**src/rtl/ex_sel_pipe.sv**
```systemverilog
`default_nettype none
// ============================================================================
// Module   : ex_sel_pipe
// Purpose  : Indexed operand select feeding a DEPTH-stage stall/flush pipeline
//            with out-of-range select flagging and a saturating error count.
// Revision : 1.0  initial release
// ============================================================================
module ex_sel_pipe #(
    parameter int WIDTH = 32,
    parameter int NSRC  = 4,
    parameter int DEPTH = 1,
    parameter int SELW  = $clog2(NSRC)
) (
    input  logic                    clk,
    input  logic                    rst_n,
    input  logic                    in_valid,
    input  logic [SELW-1:0]         sel,
    input  logic [NSRC*WIDTH-1:0]   src,
    input  logic                    stall,
    input  logic                    flush,
    output logic [WIDTH-1:0]        y,
    output logic                    out_valid,
    output logic                    sel_err,
    output logic [7:0]              err_cnt
);

    localparam logic [7:0] c_CNT_MAX = 8'hFF;

    logic [WIDTH-1:0] w_mux;
    logic             w_hit;
    logic             w_err;
    logic             w_err_inc;

    logic [WIDTH-1:0] r_data [DEPTH];
    logic [DEPTH-1:0] r_valid;
    logic [DEPTH-1:0] r_err;
    logic [7:0]       r_err_cnt;

    // A select that matches no source leaves w_hit low and the data at zero.
    always_comb begin
        w_mux = '0;
        w_hit = 1'b0;
        for (int k = 0; k < NSRC; k++) begin
            if (sel == SELW'(k)) begin
                w_mux = src[k*WIDTH +: WIDTH];
                w_hit = 1'b1;
            end
        end
    end

    assign w_err     = in_valid & ~w_hit;
    assign w_err_inc = w_err & ~stall & ~flush & (r_err_cnt != c_CNT_MAX);

    always_ff @(posedge clk or negedge rst_n) begin
        if (!rst_n) begin
            for (int i = 0; i < DEPTH; i++) begin
                r_data[i] <= '0;
            end
            r_valid <= '0;
            r_err   <= '0;
        end else if (flush) begin
            for (int i = 0; i < DEPTH; i++) begin
                r_data[i] <= '0;
            end
            r_valid <= '0;
            r_err   <= '0;
        end else if (!stall) begin
            r_data[0]  <= w_mux;
            r_valid[0] <= in_valid;
            r_err[0]   <= w_err;
            // Data moves regardless of valid so bubbles carry their payload.
            for (int i = 1; i < DEPTH; i++) begin
                r_data[i]  <= r_data[i-1];
                r_valid[i] <= r_valid[i-1];
                r_err[i]   <= r_err[i-1];
            end
        end
    end

    always_ff @(posedge clk or negedge rst_n) begin
        if (!rst_n) begin
            r_err_cnt <= 8'd0;
        end else if (w_err_inc) begin
            r_err_cnt <= r_err_cnt + 8'd1;
        end
    end

    assign y         = r_data[DEPTH-1];
    assign out_valid = r_valid[DEPTH-1];
    assign sel_err   = r_err[DEPTH-1];
    assign err_cnt   = r_err_cnt;

endmodule
`default_nettype wire

```
**config.mk**
```make
export PLATFORM = asap7
export DESIGN_NAME = ex_sel_pipe
export DESIGN_NICKNAME = d
export VERILOG_FILES = /design/src/rtl/ex_sel_pipe.sv
export SDC_FILE = /design/constraint.sdc
export NUM_CORES = 1
export LEC_CHECK = 0
export BUFFER_PORTS_ARGS = -buffer_cell BUFx2_ASAP7_75t_R
export CORE_MARGIN = 1
export CORE_UTILIZATION = 30
export CORNER = TC
export DETAILED_ROUTE_END_ITERATION = 10
export GPL_TIMING_DRIVEN = 1
export PLACE_DENSITY_LB_ADDON = 0.2
export SYNTH_ARGS = -nofsm -noshare
export SYNTH_HDL_FRONTEND = slang
export SYNTH_SLANG_ARGS = --single-unit
```
**constraint.sdc**
```tcl
# times in ps, capacitances in fF
create_clock -name clk -period 170 [get_ports clk]
set_input_delay 8.5 -clock clk [delete_from_list [all_inputs] [get_ports clk]]
set_output_delay 8.5 -clock clk [all_outputs]
set_load 1 [all_outputs]
```
Word level (Yosys, flattened, before mapping)
Index checks and enable logic that the tools add are counted.
{"block": "classes", "n_addsub": 1, "multipliers": 0, "n_div": 0, "n_lt_le_gt_ge": 0, "eq_ne": 5, "shifts": 0, "mux": 14, "n_bitwise": 7, "n_reduce_logical": 1}
{"op": "$mux W32", "n": 6}
{"op": "$add A8 B1 Y8 const B", "n": 1}
{"op": "$mux W1", "n": 8}
{"op": "$ne A8 B8 Y1 const B", "n": 1}
{"op": "$and A1 B1 Y1", "n": 4}
{"op": "$eq A2 B2 Y1 const B", "n": 2}
{"op": "$not A1 Y1", "n": 3}
{"op": "$eq A2 B1 Y1 const B", "n": 1}
{"op": "$logic_not A2 Y1", "n": 1}
{"op": "$ne A2 B1 Y1 const B", "n": 1}
{"block": "word_totals", "regBits": 42, "latch_bits": 0, "ramBits": 0, "mem_bits_ro": 0, "in_bits": 135, "output_inout_bits": 42, "elab_cells": 32, "memories": 0}

Longest topological paths before layout
{"block": "logic_depth", "word_depth": 10, "ltp_mapped": 5}

Worst setup path before layout
No wires, ideal clock.
{"block": "synth_path", "path_kind": "input -> register", "startpoint": "input port sel[0]", "endpoint": "register r_data (netlist bit y[10])", "setup_time_ps": 20.9, "t_arrival_ps": 121.0, "required_time_ps": 149.1, "path_slack_ps": 28.1, "stages": 4, "n_path_buf": 2, "path_cell_list": "BUFx3 BUFx2 AO211x2 AO32x2"}
{"block": "synth_via", "elab_chain_len": 7, "word_cells_on_any_way": 10, "classes_between": "eq/ne (3); mux (6); reduce/logical (1)"}
{"item": "start: declaration", "line_no": "17", "text": "input logic [SELW-1:0] sel,"}
{"item": "$logic_not A2 Y1", "line_no": "44", "text": "if (sel == SELW'(k)) begin"}
{"item": "$mux W32 (3 in a row)", "line_no": "44"}
{"item": "$mux W32 *", "line_no": "44"}
{"item": "$mux W32 *", "line_no": "67", "text": "end else if (!stall) begin"}
{"item": "$mux W32 *", "line_no": "61", "text": "end else if (flush) begin"}
{"item": "end signal: indexed assignment", "line_no": "73", "text": "r_data[i] <= r_data[i-1];"}
{"item": "end: declaration", "line_no": "34", "text": "logic [WIDTH-1:0] r_data [DEPTH];"}
Mark *: on every way between the ends. The rest lies on a longest branch, timed or not. The select of a mux whose other input is x is not followed.
A chain may end at the register's enable or synchronous reset.

Final worst setup path
{"block": "layout_path", "startpoint": "register r_valid (netlist: out_valid)", "endpoint": "output port out_valid"}
{"item": "start: declaration", "line_no": "35", "text": "logic [DEPTH-1:0] r_valid;"}
{"item": "start signal: indexed assignment", "line_no": "74", "text": "r_valid[i] <= r_valid[i-1];"}
{"item": "end: declaration", "line_no": "22", "text": "output logic out_valid,"}
No word-level cell between the ends.

==> flow_summary.yaml <==
run_status:
  run_status: "completed"
cts:
  tritoncts: "built"
  clock-root-buffer: "BUFx4"
  cts_buffer_depth: 2
  clock_pin_slew_on_the_worst_setup_and_hold_paths_ps: 21
  worstSkewPairLatency_ps: 55
  cts.sinks: 33
  cts.htree.levels: 2
  cts.hold.buffers_added: 27
  cts_resized: 0
  postCtsSetupBuffers: 0
  cts_buffers: 5
yosys:
  yosysWarnings: 1
  synth_xor_area_frac: 0
  syn_avg_cell_area_sq_um: 0.157
  synth_comb_area_leader: "compound AO/OA/AOI/OAI gates"
  yosys_most_used_dff: "DFFASRHQNx1"
  synth_simple_gate_area_frac: 0.139
  sequential_element_share_of_the_synthesized_area: 0.293
  post_synthesis_instance_total: 272
  synthesis_stage_register_bit_count: 33
  ys_async_sr_fraction: 1.00
  synth_fa_ha_area_frac: 0
  synth-compound-area-share: 0.446
  netlist-cell-type-count: 16
  synth_cell_area_sq_um: 42.7
floorplan:
  num_io_pins: 177
  die_width_microns: 13.9
  die_y_microns: 13.9
  die_area_sq_um: 194
  floorplan.rows: 43
  coreArea_sq_um: 138
  initial_core_util: 0.310
timing:
  worst_slew_margin: 0.516
  hold_viol: 0
  fmaxAchievable_mhz: 6260
  timing.hold.ws_ps: 2.26
  drv_slew: 0
  unrepaired_setup_endpoints_after_global_routing: "no"
  final.setup.tns_ps: 0
  max_slew.worst_pin.slew_ps: 155
  finalClockSkew_ps: 0
  post-route-period-util: 0.940
  finalSetupViolCount: 0
  period_needed_ps: 160
routing:
  drt.antenna.violating_nets: 0
  drt-pass1-iter-count: 2
  post_drt_via_cell_ratio: 6.00
  post_drt_wl_per_cell_microns: 1.92
  first_iteration_detailed_routing_drc_count: 44
  drt_drc_violations_left: 0
  route.final.wire_length_microns: 1130
  via_count: 3533
power:
  internal-power_uw: 387
  power.leakage_uw: 0.0424
  power_frac_comb: 0.432
  power.share.switching: 0.322
  overall_power_uw: 570
  switching_power_uw: 183
  power-per-cell-area_nw_per_um2: 9340
  clockPowerShare: 0.258
  ir_worst_vdd_uv: 3210
  p_seq_frac: 0.310
global_route:
  grt_pass1_wl_microns: 1740
  global_route.usage.total: 0.0709
  grt-ovfl-total: 0
  first_global_vias: 3670
  grt_max_degree: 34
critical_path:
  critPathMaxFanout: 2
  worstPathRequired_ps: 162
  regToRegStartpoint: "out_valid$_DFFE_PN0P_"
  startpoint_type: "flop"
  setup.worst_path.end_class: "output port"
  startpoint: "out_valid$_DFFE_PN0P_"
  data_arrival_critical_path_ps: 151
  critical_path_class: "reg -> out"
placed_design:
  dp.final_hpwl_microns: 867
  gpl.final_weighted_congestion: 0.539
  io_buffers: 167
  postPlaceCellArea_sq_um: 57.4
worst_hold_path:
  hold_class: "in -> reg"
  hp-start: "src[16]"
finish:
  final_common_cell: "BUFx2"
  layout-area-overhead-vs-synth_pct: 42.7
  final_cell_mix: "BUFx2 (210), AND2x2 (67), AO211x2 (64)"
  multi_input_comb_area_sq_um: 25.0
  drive_gt1_frac: 0.757
  final_design_area_no_fill_sq_um: 61.0
  filler_cell_count: 720
  ant_cells: 0
  seq_area_sq_um: 12.5
  finalNetCount: 637
flow_run:
  max_cap_viol_count: 0
-- power groups by stage --
stage                     clock, uW  sequential (uW)  combinational [uW]
after detailed placement          0              181                 231
after floorplan                   0              181                 147
after global routing            159              178                 260
after CTS                       152              177                 243
after global placement            0              181                 230
final                           147              177                 246
-- final timing paths --
path	end	slack (ps)	depth (start not counted)
worst max-delay path	out_valid	10	2
worst min-delay path	y[16]$_DFFE_PN0P_	2	3
worst max register to register	out_valid$_DFFE_PN0P_	25	4
worst min register to register	y[31]$_DFFE_PN0P_	71	2
max in group asynchronous	y[17]$_DFFE_PN0P_	128	3
min in group asynchronous	out_valid$_DFFE_PN0P_	8	3
-- critical path, stage by stage (launching register included) --
cell and delay (ps):
DFFASRHQNx1 60, INVx1 15, BUFx2 21
-- per-stage QoR --
stage          utilization  cells  worst slack (ps)
2_1_floorplan            -    312              28.1
3_3_place_gp         0.416    541              1.61
3_5_place_dp         0.416    541             0.619
4_1_cts              0.436    576              9.11
5_1_grt              0.442    589              3.75
6_report             0.442    589              10.2
-- cell type report --
cell class / instances / area share
clock buffer: 8 / 0.0119
inverter: 37 / 0.0272
tap: 86 / 0.0411
multi-input combinational: 165 / 0.410
timing repair buffer: 218 / 0.275
tie: 42 / 0.0301
sequential: 33 / 0.205
-- cell usage after synthesis (7+ instances only) --
library cell	n	area, sq um
INVx1	35	1.53
BUFx6f	7	1.02
AO211x2	64	14.9
AO32x2	21	2.76
AO32x1	11	1.28
BUFx4f	9	1.05
BUFx2	18	1.31
AND2x2	67	5.86
DFFASRHQNx1	33	12.5
-- sequential cells by signal, indices dropped and copies added (netlist names) --
| name | flops |
|---|---|
| out_valid | 1 |
| y | 32 |
-- logic make-up (layout without fill, tap and decap cells) --
kind of cell	count (synthesis)	count (layout)
compound gates	97	97
buf+inv	72	263
flops	33	33
other cells	2	42
simple gates	68	68
-- layer usage --
layer  track usage  part of all wire  wire length (microns)
M7               0                 0                      0
M6               0                 0                      0
M5          0.0449             0.095                    108
M4          0.0406              0.13                    146
M3           0.128              0.43                    481
M2           0.139              0.35                    394
Note: power is estimated with default switching activity, not from simulation.
